The PDK used here is IHP SG13G2 with a modified .lib file: the timing, capacitance and power values were changed, while the .lef, .gds and wire RC files are unchanged. All results below are for the modified .lib, and differ from what the original PDK gives.

$ cat src/rtl/cpu_pkg.sv
// Shared CPU constants and the register-file scanner state encoding.
// The register file uses the same address and data widths.
package cpu_pkg;

    localparam int REG_ADDR_W = 5;
    localparam int REG_DATA_W = 32;
    localparam int NUM_REGS   = 32;

    typedef enum logic [2:0] {
        ST_IDLE    = 3'd0,
        ST_ISSUE   = 3'd1,
        ST_WAIT    = 3'd2,
        ST_PRESENT = 3'd3,
        ST_DONE    = 3'd4
    } scan_state_t;

endpackage

$ cat src/rtl/regfile_scanner.sv
// Read-only register-file scanner: reads one register or sweeps a range and
// streams each index/data pair out on a valid/ready interface.
module regfile_scanner #(
    parameter int NUM_REGS     = cpu_pkg::NUM_REGS,
    parameter int ADDR_W       = cpu_pkg::REG_ADDR_W,
    parameter int DATA_W       = cpu_pkg::REG_DATA_W,
    parameter int READ_LATENCY = 1
) (
    input  logic              clk,
    input  logic              reset,
    input  logic              start,
    input  logic              single,
    input  logic [ADDR_W-1:0] start_idx,
    input  logic              abort,
    output logic [ADDR_W-1:0] rf_raddr,
    input  logic [DATA_W-1:0] rf_rdata,
    output logic              out_valid,
    input  logic              out_ready,
    output logic [ADDR_W-1:0] out_index,
    output logic [DATA_W-1:0] out_data,
    output logic              busy,
    output logic              done
);
    import cpu_pkg::*;

    localparam logic [ADDR_W-1:0] LAST_IDX = ADDR_W'(NUM_REGS - 1);
    localparam logic [1:0]        LAT_LOAD = 2'(READ_LATENCY - 1);

    scan_state_t       state, state_nxt;
    logic [ADDR_W-1:0] cur;
    logic              single_q;
    logic [1:0]        lat_cnt;
    logic              xfer;
    logic              last_beat;

    assign xfer = out_valid & out_ready;
    // Out-of-range start indices also land here, so they behave as a single read.
    assign last_beat = single_q || (cur >= LAST_IDX);

    always_ff @(posedge clk or posedge reset) begin
        if (reset) state <= ST_IDLE;
        else       state <= state_nxt;
    end

    always_comb begin
        state_nxt = state;
        unique case (state)
            ST_IDLE:    if (start) state_nxt = ST_ISSUE;
            ST_ISSUE:   state_nxt = abort ? ST_DONE : ST_WAIT;
            ST_WAIT: begin
                if (abort)               state_nxt = ST_DONE;
                else if (lat_cnt == 2'd0) state_nxt = ST_PRESENT;
            end
            // A transfer coinciding with abort still counts; both end in DONE.
            ST_PRESENT: begin
                if (abort || (xfer && last_beat)) state_nxt = ST_DONE;
                else if (xfer)                    state_nxt = ST_ISSUE;
            end
            ST_DONE:    state_nxt = ST_IDLE;
            default:    state_nxt = ST_IDLE;
        endcase
    end

    always_comb begin
        busy = (state != ST_IDLE);
        done = (state == ST_DONE);
    end

    always_ff @(posedge clk or posedge reset) begin
        if (reset) begin
            cur       <= '0;
            single_q  <= 1'b0;
            lat_cnt   <= 2'd0;
            rf_raddr  <= '0;
            out_valid <= 1'b0;
            out_index <= '0;
            out_data  <= '0;
        end else begin
            unique case (state)
                ST_IDLE: begin
                    if (start) begin
                        single_q <= single;
                        cur      <= start_idx;
                        rf_raddr <= start_idx;
                    end
                end
                ST_ISSUE: lat_cnt <= LAT_LOAD;
                ST_WAIT: begin
                    if (!abort) begin
                        if (lat_cnt == 2'd0) begin
                            out_data  <= rf_rdata;
                            out_index <= cur;
                            out_valid <= 1'b1;
                        end else begin
                            lat_cnt <= lat_cnt - 2'd1;
                        end
                    end
                end
                ST_PRESENT: begin
                    if (xfer || abort) out_valid <= 1'b0;
                    if (xfer && !abort && !last_beat) begin
                        cur      <= cur + 1'b1;
                        rf_raddr <= cur + 1'b1;
                    end
                end
                default: ;
            endcase
        end
    end

endmodule
$ cat config.mk
export PLATFORM = ihp-sg13g2
export DESIGN_NAME = regfile_scanner
export DESIGN_NICKNAME = d
export VERILOG_FILES = /design/src/rtl/cpu_pkg.sv /design/src/rtl/regfile_scanner.sv
export SDC_FILE = /design/constraint.sdc
export NUM_CORES = 1
export LEC_CHECK = 0
export BUFFER_PORTS_ARGS = -buffer_cell sg13g2_buf_2
export CAP_MARGIN = 15
export CORE_ASPECT_RATIO = 2
export CORE_MARGIN = 24
export CORE_UTILIZATION = 50
export DETAILED_ROUTE_END_ITERATION = 7
export LIB_FILES = /design/modified/sg13g2_stdcell_typ_1p20V_25C.lib
export PLACE_DENSITY_LB_ADDON = 0.12
export REMOVE_ABC_BUFFERS = 1
export SYNTH_ARGS = -nofsm -noshare
export SYNTH_HDL_FRONTEND = slang
export SYNTH_SLANG_ARGS = --single-unit
$ cat constraint.sdc
create_clock -name clk -period 2.4 [get_ports clk]
set_input_delay 0.72 -clock clk [delete_from_list [all_inputs] [get_ports clk]]
set_output_delay 0.72 -clock clk [all_outputs]
set_load 0.01 [all_outputs]
$ cat ihp-sg13g2_excerpts/config.mk
# Excerpt of ihp-sg13g2/config.mk
# A value set with ?= is a default, which the design's own settings replace.
export DONT_USE_CELLS += \
sg13g2_lgcp_1 \
sg13g2_sighold \
sg13g2_slgcp_1 \
sg13g2_dfrbp_2
export CORE_MARGIN ?= 17.5
export PLACE_DENSITY ?= 0.65
export MIN_ROUTING_LAYER    ?= Metal2
export MAX_ROUTING_LAYER    ?= Metal5
$ cat ihp-sg13g2_excerpts/tech.lef
# Excerpt of ihp-sg13g2/lef/sg13g2_tech.lef
LAYER Metal1
  TYPE ROUTING ;
  DIRECTION HORIZONTAL ;
  PITCH 0.42 ;
  WIDTH 0.16 ;
END Metal1
LAYER Metal2
  TYPE ROUTING ;
  DIRECTION VERTICAL ;
  PITCH 0.48 ;
  WIDTH 0.20 ;
END Metal2
LAYER Metal3
  TYPE ROUTING ;
  DIRECTION HORIZONTAL ;
  PITCH 0.42 ;
  WIDTH 0.20 ;
END Metal3
LAYER Metal4
  TYPE ROUTING ;
  DIRECTION VERTICAL ;
  PITCH 0.48 ;
  WIDTH 0.20 ;
END Metal4
LAYER Metal5
  TYPE ROUTING ;
  DIRECTION HORIZONTAL ;
  PITCH 0.42 ;
  WIDTH 0.20 ;
END Metal5
# Excerpt of ihp-sg13g2/lef/sg13g2_stdcell.lef
SITE CoreSite
  CLASS CORE ;
  SIZE 0.48 BY 3.78 ;
END CoreSite
$ cat ihp-sg13g2_excerpts/setRC.tcl
# Excerpt of ihp-sg13g2/setRC.tcl
# Resistance in kohm and capacitance in pF, per um of wire. Final timing uses extracted values instead.
set_layer_rc -layer Metal2 -resistance 2.53519E-03 -capacitance 1.69121E-04
set_layer_rc -layer Metal3 -resistance 1.54329E-03 -capacitance 1.82832E-04
set_layer_rc -layer Metal4 -resistance 6.31424E-04 -capacitance 1.66454E-04
set_layer_rc -layer Metal5 -resistance 6.84051E-04 -capacitance 8.57431E-05
set_wire_rc -signal -resistance 2.07259E-03 -capacitance 1.73072E-04
set_wire_rc -clock -resistance 2.48603E-03 -capacitance 1.44812E-04
$ cat ihp-sg13g2_excerpts/modified/cells.lib
/* Modified .lib (not the original IHP SG13G2 values) */
/* An excerpt, not the whole library; the values are the modified ones that the flow read. Cells:
   for some kinds of gate, the type with the most instances after synthesis of run 1. It also covers
   part of the worst setup path after layout of run 1. Delay tables are given for some arcs of that
   path, cut to the rows and columns near its slews and loads. Further tables are examples, with
   their first few index points only. Everything else is left out. */
/* /design/modified/sg13g2_stdcell_typ_1p20V_25C.lib (modified) */
library (sg13g2_stdcell_typ_1p20V_25C) {
  delay_model : table_lookup;
  capacitive_load_unit (1,pf);
  leakage_power_unit : "1pW";
  time_unit : "1ns";
  voltage_unit : "1V";
  input_threshold_pct_fall : 50;
  input_threshold_pct_rise : 50;
  nom_voltage : 1.2;
  output_threshold_pct_fall : 50;
  output_threshold_pct_rise : 50;
  slew_lower_threshold_pct_fall : 20;
  slew_lower_threshold_pct_rise : 20;
  slew_upper_threshold_pct_fall : 80;
  slew_upper_threshold_pct_rise : 80;
  power_lut_template (POWER_7x7ds1) {
    variable_1 : input_transition_time;
    variable_2 : total_output_net_capacitance;
  }
  lu_table_template (TIMING_DELAY_7x7ds1) {
    variable_1 : input_net_transition;
    variable_2 : total_output_net_capacitance;
  }
  power_lut_template (passive_POWER_7x1ds1) {
    variable_1 : input_transition_time;
  }
  cell (sg13g2_a21oi_1) {
    area : 9.072;
    cell_leakage_power : 89.2921;
    pin (Y) {
      direction : "output";
      function : "!((A1*A2)+B1)";
      timing () {
        related_pin : "A1";
        timing_sense : negative_unate;
        timing_type : combinational;
        cell_rise (TIMING_DELAY_7x7ds1) {
          index_1 ("0.0186, 0.0966, 0.174");
          index_2 ("0.001, 0.0234");
          values ( \
            "0.0581686, 0.221592", \
            "0.0900833, 0.261841", \
            "0.107553, 0.29568" \
          );
        }
      }
    }
    pin (A1) {
      direction : "input";
      capacitance : 0.0030742;
    }
    pin (A2) {
      direction : "input";
      capacitance : 0.00311048;
    }
    pin (B1) {
      direction : "input";
      capacitance : 0.00293586;
    }
  }
  cell (sg13g2_and2_1) {
    area : 9.072;
    cell_leakage_power : 77.0616;
    pin (X) {
      direction : "output";
      function : "(A*B)";
      timing () {
        related_pin : "B";
        timing_sense : positive_unate;
        timing_type : combinational;
        cell_rise (TIMING_DELAY_7x7ds1) {
          index_1 ("0.0966, 0.174");
          index_2 ("0.001, 0.0234");
          values ( \
            "0.179136, 0.301689", \
            "0.216234, 0.340894" \
          );
        }
      }
    }
    pin (A) {
      direction : "input";
      capacitance : 0.00350873;
    }
    pin (B) {
      direction : "input";
      capacitance : 0.00349985;
    }
  }
  cell (sg13g2_buf_2) {
    area : 9.072;
    pin (X) {
      direction : "output";
      function : "A";
      timing () {
        related_pin : "A";
        timing_sense : positive_unate;
        timing_type : combinational;
        cell_rise (TIMING_DELAY_7x7ds1) {
          index_1 ("0.0186, 0.0966");
          index_2 ("0.001, 0.0468, 0.078");
          values ( \
            "0.100923, 0.227164, 0.305941", \
            "0.168315, 0.296501, 0.375192" \
          );
        }
      }
    }
    pin (A) {
      direction : "input";
      capacitance : 0.00400747;
    }
  }
  cell (sg13g2_buf_4) {
    area : 14.5152;
    cell_leakage_power : 242.895;
    pin (X) {
      direction : "output";
      function : "A";
    }
    pin (A) {
      direction : "input";
      capacitance : 0.00566429;
    }
  }
  cell (sg13g2_dfrbpq_1) {
    area : 48.9888;
    cell_leakage_power : 536.042;
    pin (Q) {
      direction : "output";
      function : "IQ";
      timing () {
        related_pin : "CLK";
        timing_sense : non_unate;
        timing_type : rising_edge;
        cell_fall (TIMING_DELAY_7x7ds1) {
          index_1 ("0.0186, 0.0966");
          index_2 ("0.039, 0.0648, 0.108");
          values ( \
            "0.299789, 0.370057, 0.487637", \
            "0.346372, 0.416602, 0.533997" \
          );
        }
      }
    }
    pin (CLK) {
      direction : "input";
      capacitance : 0.00321283;
      internal_power () {
        rise_power (passive_POWER_7x1ds1) {
          index_1 ("0.0186, 0.0966");
          values ( \
            "0.0119305, 0.0115133" \
          );
        }
      }
    }
    pin (D) {
      direction : "input";
      capacitance : 0.00164676;
    }
    pin (RESET_B) {
      direction : "input";
      capacitance : 0.00590053;
    }
    ff (IQ,IQN) {
      clear : "RESET_B'";
      clocked_on : "CLK";
      next_state : "D";
    }
  }
  cell (sg13g2_inv_1) {
    area : 5.4432;
    cell_leakage_power : 73.7137;
    pin (Y) {
      direction : "output";
      function : "!(A)";
      timing () {
        related_pin : "A";
        timing_sense : negative_unate;
        timing_type : combinational;
        cell_rise (TIMING_DELAY_7x7ds1) {
          index_1 ("0.0186, 0.0966");
          index_2 ("0.001, 0.0234, 0.039");
          values ( \
            "0.0250889, 0.103574, 0.156327", \
            "0.0485967, 0.155402, 0.210257" \
          );
        }
      }
    }
    pin (A) {
      direction : "input";
      capacitance : 0.0029248;
    }
  }
  cell (sg13g2_mux2_1) {
    area : 18.144;
    cell_leakage_power : 137.95;
    pin (X) {
      direction : "output";
      function : "(!S*A0)+(S*A1)";
      timing () {
        related_pin : "A0";
        timing_sense : positive_unate;
        timing_type : combinational;
        cell_rise (TIMING_DELAY_7x7ds1) {
          index_1 ("0.0186, 0.0966, 0.174");
          index_2 ("0.001, 0.0234, 0.039");
          values ( \
            "0.0894269, 0.169364, 0.21961", \
            "0.129626, 0.209939, 0.260294", \
            "0.156981, 0.238305, 0.288822" \
          );
        }
      }
      internal_power () {
        related_pin : "S";
        rise_power (POWER_7x7ds1) {
          index_1 ("0.0186, 0.0966");
          index_2 ("0.001, 0.0234");
          values ( \
            "0.0103475, 0.0107814", \
            "0.0102434, 0.0106553" \
          );
        }
      }
    }
    pin (A0) {
      direction : "input";
      capacitance : 0.00411521;
    }
    pin (A1) {
      direction : "input";
      capacitance : 0.00426922;
    }
    pin (S) {
      direction : "input";
      capacitance : 0.00747446;
    }
  }
  cell (sg13g2_nand2_1) {
    area : 7.2576;
    cell_leakage_power : 79.6207;
    pin (Y) {
      direction : "output";
      function : "!(A*B)";
      timing () {
        related_pin : "A";
        timing_sense : negative_unate;
        timing_type : combinational;
        cell_rise (TIMING_DELAY_7x7ds1) {
          index_1 ("0.0186, 0.0966, 0.174");
          index_2 ("0.001, 0.0234, 0.039");
          values ( \
            "0.0308965, 0.11813, 0.176931", \
            "0.0594396, 0.176138, 0.237036", \
            "0.0736838, 0.222099, 0.29027" \
          );
        }
      }
    }
    pin (A) {
      direction : "input";
      capacitance : 0.00415574;
    }
    pin (B) {
      direction : "input";
      capacitance : 0.00428849;
    }
  }
  cell (sg13g2_nor2_2) {
    area : 10.8864;
    pin (Y) {
      direction : "output";
      function : "!(A+B)";
      timing () {
        related_pin : "A";
        timing_sense : negative_unate;
        timing_type : combinational;
        cell_rise (TIMING_DELAY_7x7ds1) {
          index_1 ("0.174, 0.3294, 0.6408");
          index_2 ("0.001, 0.0234");
          values ( \
            "0.110394, 0.23788", \
            "0.131189, 0.293755", \
            "0.15326, 0.375406" \
          );
        }
      }
    }
    pin (A) {
      direction : "input";
      capacitance : 0.00795055;
    }
    pin (B) {
      direction : "input";
      capacitance : 0.00767792;
    }
  }
  cell (sg13g2_nor2b_1) {
    area : 9.072;
    cell_leakage_power : 108.114;
    pin (Y) {
      direction : "output";
      function : "!(A+!B_N)";
    }
    pin (A) {
      direction : "input";
      capacitance : 0.00400517;
    }
    pin (B_N) {
      direction : "input";
      capacitance : 0.00310432;
    }
  }
  cell (sg13g2_o21ai_1) {
    area : 9.072;
    cell_leakage_power : 143.103;
    pin (Y) {
      direction : "output";
      function : "!((A1+A2)*B1)";
      timing () {
        related_pin : "A1";
        timing_sense : negative_unate;
        timing_type : combinational;
        cell_rise (TIMING_DELAY_7x7ds1) {
          index_1 ("0.0186, 0.0966");
          index_2 ("0.001, 0.0234, 0.039");
          values ( \
            "0.111625, 0.373457, 0.552743", \
            "0.159232, 0.427573, 0.607332" \
          );
        }
      }
      internal_power () {
        related_pin : "B1";
        rise_power (POWER_7x7ds1) {
          index_1 ("0.0186, 0.0966, 0.174");
          index_2 ("0.001, 0.0234, 0.039");
          values ( \
            "0.00163983, 0.00213711, 0.00212973", \
            "0.00149133, 0.00190857, 0.0019463", \
            "0.0016349, 0.0017685, 0.00190053" \
          );
        }
      }
    }
    pin (A1) {
      direction : "input";
      capacitance : 0.00407958;
    }
    pin (A2) {
      direction : "input";
      capacitance : 0.00404213;
    }
    pin (B1) {
      direction : "input";
      capacitance : 0.00388365;
    }
  }
  cell (sg13g2_or2_1) {
    area : 9.072;
    cell_leakage_power : 83.8734;
    pin (X) {
      direction : "output";
      function : "(A+B)";
      timing () {
        related_pin : "A";
        timing_sense : positive_unate;
        timing_type : combinational;
        cell_rise (TIMING_DELAY_7x7ds1) {
          index_1 ("0.0186, 0.0966, 0.174");
          index_2 ("0.001, 0.0234, 0.039");
          values ( \
            "0.0546757, 0.118671, 0.160801", \
            "0.0907245, 0.155227, 0.197409", \
            "0.113972, 0.179318, 0.22146" \
          );
        }
      }
    }
    pin (A) {
      direction : "input";
      capacitance : 0.00320937;
    }
    pin (B) {
      direction : "input";
      capacitance : 0.00298626;
    }
  }
}
The following results are with the modified .lib, not the original.
# Yosys cells after proc, flatten, opt, wreduce, memory -nomap -nowiden
# Index checks and enable logic that the tools add are counted.
# word_totals
out_inout_bits	45
wordCells	61
inputBits	43
latch_bits	0
ramBits	0
n_memories	0
regBits	49
rom_bits	0
# op_classes
n_mul	0
n_lt_le_gt_ge	1
n_eq_ne	12
muxes	17
bitwise_logic	2
n_div	0
n_reduce_logical	20
n_addsub	2
shift	0
# op_table
op	count
$mux 3	6
$ne 2x2->1 const B	6
$pmux 3 s4	1
$reduce_and 3->1	4
$mux 5	2
$pmux 5 s2	1
$eq 3x2->1 const B	2
$ne 3x3->1 const B	2
$reduce_bool 2->1	3
$add 5x1->5 const B	1
$ge 5x5->1 const B	1
$mux 2	2
$pmux 2 s2	1
$reduce_and 4->1	1
$eq 3x1->1 const B	1
$eq 3x3->1 const B	1
$logic_and 1x1->1	3
$logic_not 3->1	1
$logic_or 1x1->1	3
$mux 1	3
$reduce_bool 3->1	1
$logic_not 1->1	2
$logic_not 2->1	1
$pmux 1 s2	1
4 further kinds	4

# Longest topological paths before layout
# Gate-level depths: netlist of run 1.
# depth
word_depth	6
mapped_depth	7
mapped_depth_nobuf	5

# Worst setup path before layout of run 1
# No wires, ideal clock.
# synth_timing
kind	input-to-reg
start	in out_ready
end	reg cur[0]
path_slack_ns	0.341
n_path_buf	1
setup_time_ns	0.153
cell_stages	6
required_ns	2.247
arrival_ns	1.905
cell_sequence	and2_1 > nand4_1 > o21ai_1 > buf_4 > mux2_2 > nand2_1
# synth_between
elab_chain_len	5
# synth_lines
item	line_no	text
start: declaration	regfile_scanner.sv:18	input logic out_ready,
$and 1x1->1	regfile_scanner.sv:36	assign xfer = out_valid & out_ready;
$logic_and 1x1->1 (2 in a row)	regfile_scanner.sv:101	if (xfer && !abort && !last_beat) begin
$ne 2x2->1 (no source line)	-	
$reduce_and 3->1 (no source line)	-	
end signal: assignment	regfile_scanner.sv:83	cur <= start_idx;
end signal: assignment	regfile_scanner.sv:102	cur <= cur + 1'b1;
end: declaration	regfile_scanner.sv:30	logic [ADDR_W-1:0] cur;
# No other way between the ends.
# A chain may end at the register's enable or synchronous reset.

# Worst setup path after layout of run 1
# layout_timing
start	reg state[0]
end	out done
# layout_between
elab_chain_len	1
# layout_lines
item	line_no	text
start: declaration	regfile_scanner.sv:29	scan_state_t state, state_nxt;
start signal: assignment	regfile_scanner.sv:42	else state <= state_nxt;
$eq 3x3->1	regfile_scanner.sv:66	done = (state == ST_DONE);
end: declaration	regfile_scanner.sv:22	output logic done
# No other way between the ends.

# Use of the excerpt's cells after synthesis of run 1
# synth_cell_usage
cell	count	total_area_um2
dfrbpq_1	49	2400.5
mux2_1	36	653.2
nand2_1	17	123.4
o21ai_1	14	127.0
a21oi_1	7	63.5
inv_1	7	38.1
buf_4	4	58.1
nor2b_1	4	36.3
and2_1	3	27.2
nor2_2	2	21.8
or2_1	2	18.1
other types (12)	23	321.0
all cells	168	3888.1

# Cell delays on the worst setup path of the routed design of run 1
# Extracted parasitics: loads include the wires, and delays are computed at the effective capacitance, not at the whole load.
# layout_path_start
kind	reg-to-output
launch_clk_at_ns	0.5020
# layout_arcs
cell	pins	edges	wire_delay_in_ns	in_slew_ns	load_pF	arc_delay_ns
dfrbpq_1	CLK to Q	rise to fall	0.0000	0.0936	0.0523	0.3798
nor2_2	A to Y	fall to rise	0.0006	0.2025	0.0158	0.2030
and2_1	B to X	rise to rise	0.0001	0.1484	0.0047	0.2246
buf_2	A to X	rise to rise	0.0000	0.0706	0.0125	0.1778
# layout_path_end
arrival_ns	1.4881
required_ns	1.6800
path_slack_ns	0.1919

The following results are with the modified .lib, not the original.
==> results of run 1 <==
final timing paths:
check	from	endpoint	cells after the start
worst max register to register	state[1]	cur[4]	6
worst min-delay path	lat_cnt[1]	lat_cnt[1]	2
worst max-delay path	state[0]	done	3
max in group asynchronous	reset	out_data[21]	3
min in group asynchronous	reset	out_data[5]	2
worst min register to register	lat_cnt[1]	lat_cnt[1]	2
final cells by class:
cell class | instances | area (um^2)
Fill cell | 368 | 2590
Sequential cell | 49 | 2400
Multi-Input combinational cell | 106 | 1300
Timing Repair Buffer | 104 | 980
Clock buffer | 16 | 181
Inverter | 7 | 38.1
per-layer routing:
layer / wire length, um / part of all wire, % / track usage (%)
Metal5: 0 / 0 / 0
Metal4: 239 / 2.8 / 0.180
Metal3: 3170 / 37 / 7.99
Metal2: 5220 / 61 / 19.3
cell families (layout without fill, tap and decap cells):
logic type      after synthesis  count (layout)
buf+inv                      13             127
flops                        49              49
simple gates                 44              44
compound gates               24              24
mux                          38              38
cell usage after synthesis:
cell and number:
nand2_1 17, nor2_1 3, nand4_1 1, a22oi_1 3, and2_1 3, mux2_2 2, nand3_1 4, nor2b_1 4
o21ai_1 14, nor3_2 1, nor2_2 2, mux2_1 36, buf_16 2, nand3b_1 1, buf_4 4, nor4_1 1
a21oi_1 7, or2_1 2, nand2b_1 2, dfrbpq_1 49, inv_1 7, nor3_1 2, and3_1 1
critical path, delay by kind of cell, from the launching register on:
kind	cells	cell delay (ns)
buffers and inverters	1	0.18
flip-flops	1	0.38
AND/OR/NAND/NOR	2	0.42
per-stage QoR:
step	setup TNS (ns)	utilization, %	setup slack (ns)
2_1_floorplan	0	-	0.0749
3_3_place_gp	0	63.0	0.0154
3_5_place_dp	-0.0167	63.0	-0.0167
4_1_cts	0	65.4	0.176
5_1_grt	0	65.4	0.0282
6_report	0	65.4	0.192
cells in the final DEF, fill, tap and decap left out, drive strengths merged:
cell type / synthesis / final
nand3b: 1 / 1
o21ai: 14 / 14
nor2b: 4 / 4
a21oi: 7 / 7
nand2: 17 / 17
and3: 1 / 1
nand2b: 2 / 2
nor2: 5 / 5
or2: 2 / 2
nor4: 1 / 1
mux2: 38 / 38
nand3: 4 / 4
nand4: 1 / 1
dfrbpq: 49 / 49
buf: 6 / 120
inv: 7 / 7
a22oi: 3 / 3
nor3: 3 / 3
and2: 3 / 3
state kept, by name, indices dropped and copies added, names as in the netlist:
register	flops
single_q	1
out_valid	1
out_data	32
state	3
lat_cnt	2
cur	5
out_index	5
power breakdown:
part / internal [mW] / switching, mW
combinational: 0.553 / 0.444
clock: 0.198 / 0.203
sequential: 1.74 / 0.209
total: 2.49 / 0.856
==> results by group, run 1 <==
STA
  – Slew HR: 80.9%
  – RSZ-0062 raised after global routing: false
  – Skew final: 0.00641 ns
  – Final min period: 2.21 ns
  – Finish-stage setup viols: 0
  – Fin. Hold Viols: 0
  – Top achievable clock speed: 0.453 GHz
  – Final period util: 92.0%
  – Max-fanout violation count: 0
  – Fin Hold WS: 0.381 ns
  – Slew @ Worst Pin: 0.479 ns
  – Slew Viols, Final: 0

Floorplan
  – Die area: 0.0191 mm^2
  – Core box area: 0.00749 mm^2
  – Die Y: 173 um
  – Tap Cells: 0
  – Initial Util: 51.9%
  – Rows: 32
  – Io pins: 88
  – Die width: 110 um

GRT
  – GRT overflow: 0
  – GRT Util Overall: 6.46%
  – First-pass GRT wire length: 12,600 um
  – Largest net degree at the start of global routing: 9
  – Initial antenna violation count: 0
  – Vias in the first global route: 1,635

Setup path
  – CP Class: reg2out
  – CP Cell Sequence: nor2_2, and2_1, buf_2
  – CP max stage cell: dfrbpq_1
  – Critical Path Sink Type: output pin
  – Slowest cell delay on critical path: 0.38 ns
  – Setup crit start kind: flip-flop
  – Worst-path fanout max: 8
  – Worst endpoint required time: 1.68 ns
  – R2R Setup Slk: 0.38 ns
  – WP data arrival: 1.49 ns

Clocking
  – Clock Pin Slew Worst Setup and Hold Paths: 0.10 ns
  – Worst-Skew Late Latency: 0.51 ns
  – Clk sink count: 49
  – Clk buf depth: 2
  – Root Driver: buf_4
  – TritonCTS clock tree: done
  – H-tree levels: 3
  – CTS resizes: 0
  – Post-CTS Setup Inserts: 0
  – Total CTS buffers: 9
  – Post-CTS Hold Buffers: 0

Logic synthesis
  – Top-area cell type share of the netlist area: 61.7%
  – Yosys warns: 1
  – Sequential share of the synthesized area: 61.7%
  – Mux cell area share after synthesis: 17.8%
  – Yosys reg bits: 49
  – Mean instance size in the synthesized netlist: 23.1 um^2
  – Post-synthesis xor/xnor area fraction: 0%
  – Largest cells by area after synthesis: dfrbpq_1 (62%), mux2_1 (17%), o21ai_1 (3.3%), nand2_1 (3.2%), buf_16 (2.3%)
  – Synth area leader: dfrbpq_1
  – Synth Cell Area: 0.00389 mm^2
  – Compound-gate portion of the synthesized area: 5.74%
  – Largest family of logic cells by synthesized area: multiplexers
  – Post-synthesis cell count: 168
  – Simple-gate share of the synthesized area: 9.89%
  – Unique masters post-synth: 23

Place
  – Placed Instance Area: 0.00472 mm^2
  – DP HPWL: 7150 um
  – Dpl cells: 266
  – Number of port buffers: 87
  – Routability-driven placement congestion ratio: 0.557

Flow run
  – Max Cap Viol: 0

Routing
  – Residual DRC: 0
  – DRT iter0 DRCs: 119
  – Routed WL: 8630 um
  – Wirelength per Cell: 30.6 um
  – DRT Pass-1 Iters: 4
  – Vias post-DR: 1,623
  – Post-route ant nets: 0
  – Vias per inst: 5.76

Layout
  – Cell area after layout: 0.00490 mm^2
  – Share of cells above drive strength 1: 37.9%
  – Final nets: 320
  – Layout Cells excl Fill: 282
  – Antenna diodes: 0
  – Area Growth Syn to Fin: 26.0%

Hold path
  – Hold Path Class: reg2reg

Pwr
  – Power consumption: 3.35 mW
  – Worst ir drop on vdd: 3.97 mV
  – P per Cell Area: 683 mW/mm^2
  – Static leakage: 176 nW

Run status
  – Status: finished clean
Note: power is estimated with default switching activity, not from simulation.
==> inputs of run 2 (changes only) <==
- RECOVER_POWER: default -> 100
The following results are with the modified .lib, not the original.
==> run 2 against run 1 <==
Via count grew 1.2%. Cell count is the same. Combinational power shrank 11%. Sequential power is essentially flat. Die area is the same. Worst hold slack is essentially flat. Clock skew shrank 0.0030 ns. First-iteration DRC count shrank 13%. Clock-buffer cell count is the same. Total power shrank 3.6%.
==> results by group, run 2 (synthesis results as in run 1) <==
Run status
  – Status: finished clean

Layout
  – Final nets: 320 (unchanged)
  – Antenna diodes: 0 (unchanged)
  – Share of cells above drive strength 1: 19.9% (-18 points)
  – Fill cells: 399 (+8.4%)
  – Commonest non-fill, non-tap cell in the layout: buf_1
  – Cell area after layout: 0.00475 mm^2 (-3.1%)
  – Most frequent cells in the layout: buf_1 (68), dfrbpq_1 (49), buf_2 (43)
  – Post-layout util: 63.4% (-2.1 points)
  – Top register by number of flip-flops: out_data
  – Max reg flops: 32 (unchanged)
  – Biggest regs: out_data (32), cur (5), out_index (5)
  – Area Growth Syn to Fin: 22.1%

STA
  – Final min period: 2.20 ns (-0.00660 ns)
  – Max-fanout violation count: 0 (unchanged)
  – Skew final: 0.00341 ns (-0.00301 ns)
  – Slew HR: 78.4% (-2.5 points)
  – Fin Hold WS: 0.381 ns (+0.0000840 ns)
  – Slew Viols, Final: 0 (unchanged)
  – Top achievable clock speed: 0.454 GHz (+0.30%)
  – Fin. Hold Viols: 0 (unchanged)
  – Final period util: 91.7% (-0.27 points)
  – RSZ-0062 raised after global routing: false
  – Finish-stage setup viols: 0 (unchanged)
  – Slew @ Worst Pin: 0.540 ns (+0.0615 ns)

Routing
  – Post-route ant nets: 0 (unchanged)
  – DRT Pass-1 Iters: 4 (unchanged)
  – Wirelength per Cell: 30.3 um (-0.86%)
  – Vias post-DR: 1,642 (+1.2%)
  – DRT iter0 DRCs: 104 (-13%)
  – Residual DRC: 0 (unchanged)
  – Routed WL: 8560 um (-0.86%)
  – Vias per inst: 5.82 (+1.2%)

Pwr
  – Static leakage: 179 nW (+1.4%)
  – Worst ir drop on vdd: 3.84 mV (-3.5%)
  – P per Cell Area: 679 mW/mm^2 (-0.49%)
  – Power consumption: 3.23 mW (-3.6%)

Setup path
  – CP max stage cell: dfrbpq_1
  – Worst endpoint required time: 1.68 ns (about the same)
  – Reg2reg path depth: 6 (unchanged)
  – Top delay family on crit path: simple AND/OR/NAND/NOR gates
  – CP Class: reg2out
  – CP Cell Sequence: nor2_2, and2_1, buf_1
  – WP buf/inv: 1 (unchanged)
  – Slowest cell delay on critical path: 0.37 ns (about the same)
  – WP data arrival: 1.48 ns (about the same)
  – R2R Setup Slk: 0.26 ns (-0.12 ns)
  – Worst-path fanout max: 8 (unchanged)
  – FF-to-FF End: cur[4]
  – Worst R2R Start: state[1]
  – Critical Path Sink Type: output pin
  – Setup crit start kind: flip-flop

GRT
  – GRT overflow: 0 (unchanged)
  – Vias in the first global route: 1,635 (unchanged)
  – Largest net degree at the start of global routing: 9 (unchanged)
  – First-pass GRT wire length: 12,600 um (unchanged)
  – Initial antenna violation count: 0 (unchanged)
  – GRT Util Overall: 6.46% (unchanged)

Clocking
  – H-tree levels: 3 (unchanged)
  – Root Driver: buf_4
  – Worst-Skew Late Latency: 0.51 ns (about the same)
  – Clk sink count: 49 (unchanged)
  – Post-CTS Hold Buffers: 0 (unchanged)
  – Total CTS buffers: 9 (unchanged)
  – TritonCTS clock tree: done
  – Clk buf depth: 2 (unchanged)
  – Clock Pin Slew Worst Setup and Hold Paths: 0.10 ns (about the same)
  – CTS resizes: 0 (unchanged)
  – Post-CTS Setup Inserts: 0 (unchanged)

Floorplan
  – Rows: 32 (unchanged)
  – Initial Util: 51.9% (unchanged)
  – Core box area: 0.00749 mm^2 (unchanged)
  – Die area: 0.0191 mm^2 (unchanged)
  – Die width: 110 um (unchanged)
  – Tap Cells: 0 (unchanged)
  – Die Y: 173 um (unchanged)
  – Io pins: 88 (unchanged)

Flow run
  – Max Cap Viol: 0 (unchanged)

Hold path
  – Hold Path Class: reg2reg
  – Hold Path Stages: 2 (unchanged)
  – Worst Hold Path EP: lat_cnt[1]
  – Hold_sp: lat_cnt[1]

Place
  – Placed Instance Area: 0.00472 mm^2 (unchanged)
  – Routability-driven placement congestion ratio: 0.557 (unchanged)
  – Number of port buffers: 87 (unchanged)
  – DP HPWL: 7150 um (unchanged)
-- run 2: layer usage --
| metal | vias up | global-route usage [%] | wire length [um] |
|---|---|---|---|
| Metal3 | 54 | 7.99 | 3150 |
| Metal1 | 845 | - | - |
| Metal5 | - | 0 | 2 |
| Metal2 | 741 | 19.3 | 5130 |
| Metal4 | 2 | 0.180 | 276 |
-- run 2: cell type report --
cell class                 count  area [um^2]  share of cell area (%)
inverter                       7         38.1                   0.803
multi-input combinational    106         1290                    27.3
sequential                    49         2400                    50.6
clock buffer                  16          181                    3.82
timing repair buffer         104          833                    17.5
-- run 2: worst max path at each step --
stage                         from           end  cells after the start
final                     state[0]          done                      3
after global routing      state[2]          busy                      3
after CTS                 state[0]          done                      3
after detailed placement     abort  out_index[0]                      6
after global placement       abort        cur[2]                      7
after floorplan              abort  out_index[0]                      4
-- run 2: worst reg2reg max path, delay by kind of cell, from the launching register on --
family          cells  stage delay (ns)
buf+inv             2             0.73
flops               1             0.37
simple gates        2             0.30
compound gates      2             0.59
-- run 2: where the power goes --
part | switching, mW | internal (mW)
clock network | 0.201 | 0.198
logic | 0.436 | 0.454
registers | 0.197 | 1.74
-- run 2: stage by stage --
stage	std cells	setup TNS, ns	setup WS, ns
after detailed placement	266	-0.0167	-0.0167
after floorplan	162	0	0.0749
after global placement	266	0	0.0154
after global routing	282	0	0.0495
after CTS	282	0	0.176
final	282	0	0.198
==> inputs of run 3 (changes only) <==
- ABC_AREA: default -> 0
- RECOVER_POWER: 100 -> 50
The following results are with the modified .lib, not the original.
==> run 3 against run 2 <==
Clock skew grew 0.0032 ns. Sequential cell count unchanged. Setup slack better by 0.0057 ns. First-iteration DRC count increased by 2.9%. Highest routed layer is now Metal4.
==> results by group, run 3 (synthesis results as in run 1) <==
Clocking
  – Clock Pin Slew Worst Setup and Hold Paths: 0.10 ns (about the same)
  – Clk buf depth: 2 (unchanged)
  – Post-CTS Hold Buffers: 0 (unchanged)
  – Post-CTS Setup Inserts: 0 (unchanged)
  – Total CTS buffers: 9 (unchanged)
  – Worst-Skew Late Latency: 0.51 ns (about the same)
  – H-tree levels: 3 (unchanged)
  – CTS resizes: 0 (unchanged)
  – Clk sink count: 49 (unchanged)
  – TritonCTS clock tree: done
  – Root Driver: buf_4

STA
  – Skew final: 0.00660 ns (+0.00319 ns)
  – Final period util: 91.5% (-0.24 points)
  – Slew HR: 80.9% (+2.5 points)
  – Final min period: 2.20 ns (-0.00566 ns)
  – Fin. Hold Viols: 0 (unchanged)
  – Top achievable clock speed: 0.455 GHz (+0.26%)
  – Finish-stage setup viols: 0 (unchanged)
  – Max-fanout violation count: 0 (unchanged)
  – Slew Viols, Final: 0 (unchanged)
  – RSZ-0062 raised after global routing: false
  – Slew @ Worst Pin: 0.478 ns (-0.0623 ns)
  – Fin Hold WS: 0.381 ns (+0.000141 ns)

Pwr
  – Power consumption: 3.31 mW (+2.5%)
  – Worst ir drop on vdd: 3.47 mV (-9.5%)
  – Static leakage: 178 nW (-0.30%)
  – P per Cell Area: 683 mW/mm^2 (+0.55%)

GRT
  – GRT Util Overall: 6.46% (unchanged)
  – First-pass GRT wire length: 12,600 um (unchanged)
  – Vias in the first global route: 1,635 (unchanged)
  – Largest net degree at the start of global routing: 9 (unchanged)
  – GRT overflow: 0 (unchanged)
  – Initial antenna violation count: 0 (unchanged)

Routing
  – Wirelength per Cell: 30.5 um (+0.61%)
  – Post-route ant nets: 0 (unchanged)
  – Routed WL: 8610 um (+0.61%)
  – Vias per inst: 5.76 (-1.2%)
  – DRT iter0 DRCs: 107 (+2.9%)
  – Vias post-DR: 1,623 (-1.2%)
  – DRT Pass-1 Iters: 4 (unchanged)
  – Residual DRC: 0 (unchanged)

Place
  – Placed Instance Area: 0.00472 mm^2 (unchanged)
  – Dpl cells: 266 (unchanged)
  – DP HPWL: 7150 um (unchanged)
  – Number of port buffers: 87 (unchanged)
  – Routability-driven placement congestion ratio: 0.557 (unchanged)

Setup path
  – R2R Setup Slk: 0.34 ns (+0.08 ns)
  – Worst R2R Start: state[0]
  – CP Class: reg2out
  – Worst-path fanout max: 8 (unchanged)
  – CP Cell Sequence: nor2_2, and2_1, buf_2
  – Worst endpoint required time: 1.68 ns (about the same)
  – Reg2reg path depth: 6 (unchanged)
  – CP max stage cell: dfrbpq_1
  – WP data arrival: 1.48 ns (about the same)
  – FF-to-FF End: out_data[18]
  – Critical Path Sink Type: output pin
  – Slowest cell delay on critical path: 0.37 ns (about the same)
  – Setup crit start kind: flip-flop

Floorplan
  – Die width: 110 um (unchanged)
  – Die Y: 173 um (unchanged)
  – Initial Util: 51.9% (unchanged)
  – Io pins: 88 (unchanged)
  – Rows: 32 (unchanged)
  – Tap Cells: 0 (unchanged)
  – Core box area: 0.00749 mm^2 (unchanged)
  – Die area: 0.0191 mm^2 (unchanged)

Layout
  – Area Growth Syn to Fin: 24.5%
  – Commonest non-fill, non-tap cell in the layout: buf_2
  – Most frequent cells in the layout: buf_2 (74), dfrbpq_1 (49), mux2_1 (36), buf_1 (36), nand2_1 (17)
  – Fill cells: 374 (-6.3%)
  – Max reg flops: 32 (unchanged)
  – Final nets: 320 (unchanged)
  – Top register by number of flip-flops: out_data
  – Biggest regs: out_data (32), cur (5), out_index (5)
  – Layout Cells excl Fill: 282 (unchanged)
  – Register Area: 0.00240 mm^2 (unchanged)
  – Share of cells above drive strength 1: 31.2% (+11 points)
  – Area taken by multi-input logic gates: 0.00129 mm^2 (unchanged)
  – Antenna diodes: 0 (unchanged)
  – Cell area after layout: 0.00484 mm^2 (+2.0%)

Hold path
  – Worst Hold Path EP: lat_cnt[1]
  – Hold Path Stages: 2 (unchanged)
  – Hold Path Class: reg2reg
  – Hold_sp: lat_cnt[1]

Flow run
  – Max Cap Viol: 0 (unchanged)

Run status
  – Status: finished clean
-- run 3: changes by cell type in the layout (fill, tap and decap cells not counted) --
| cell | previous run | this run |
|---|---|---|
| buf_1 | 68 | 36 |
| buf_2 | 43 | 74 |
| buf_16 | 0 | 1 |
-- run 3: through the flow --
stage / setup WS, ns / utilization (%) / setup TNS [ns]
after floorplan: 0.0749 / - / 0
after global placement: 0.0154 / 63.0 / 0
after detailed placement: -0.0167 / 63.0 / -0.0167
after CTS: 0.176 / 65.4 / 0
after global routing: 0.0504 / 64.6 / 0
final: 0.204 / 64.6 / 0
-- run 3: where the power goes --
part | internal (mW) | switching (mW)
clock network | 0.198 | 0.204
logic | 0.520 | 0.442
registers | 1.74 | 0.204
total | 2.46 | 0.850
-- run 3: area by class of cell --
| type | count | area share [%] |
|---|---|---|
| multi-input cells | 106 | 26.7 |
| repair buffers | 104 | 19.2 |
| clock buffers | 16 | 3.75 |
| inverters | 7 | 0.787 |
| flip-flops and latches | 49 | 49.6 |
-- run 3: worst max-delay path, delay by kind of cell (launching register included) --
family	cells	cell delay, ns
buffers and inverters	1	0.18
and+or+nand+nor	2	0.43
DFF	1	0.37
-- run 3: worst max path at each step --
stage | endpoint | start | cells past startpoint
after floorplan | out_index[0] | abort | 4
after global placement | cur[2] | abort | 7
after global routing | busy | state[2] | 3
after detailed placement | out_index[0] | abort | 6
after CTS | done | state[0] | 3
final | done | state[0] | 3
-- run 3: per-layer routing --
| layer | routed length (um) | global-route usage, % | vias up |
|---|---|---|---|
| Metal4 | 226 | 0.180 | 0 |
| Metal2 | 5230 | 19.3 | 741 |
| Metal3 | 3160 | 7.99 | 37 |
| Metal1 | - | - | 845 |
| Metal5 | 0 | 0 | - |
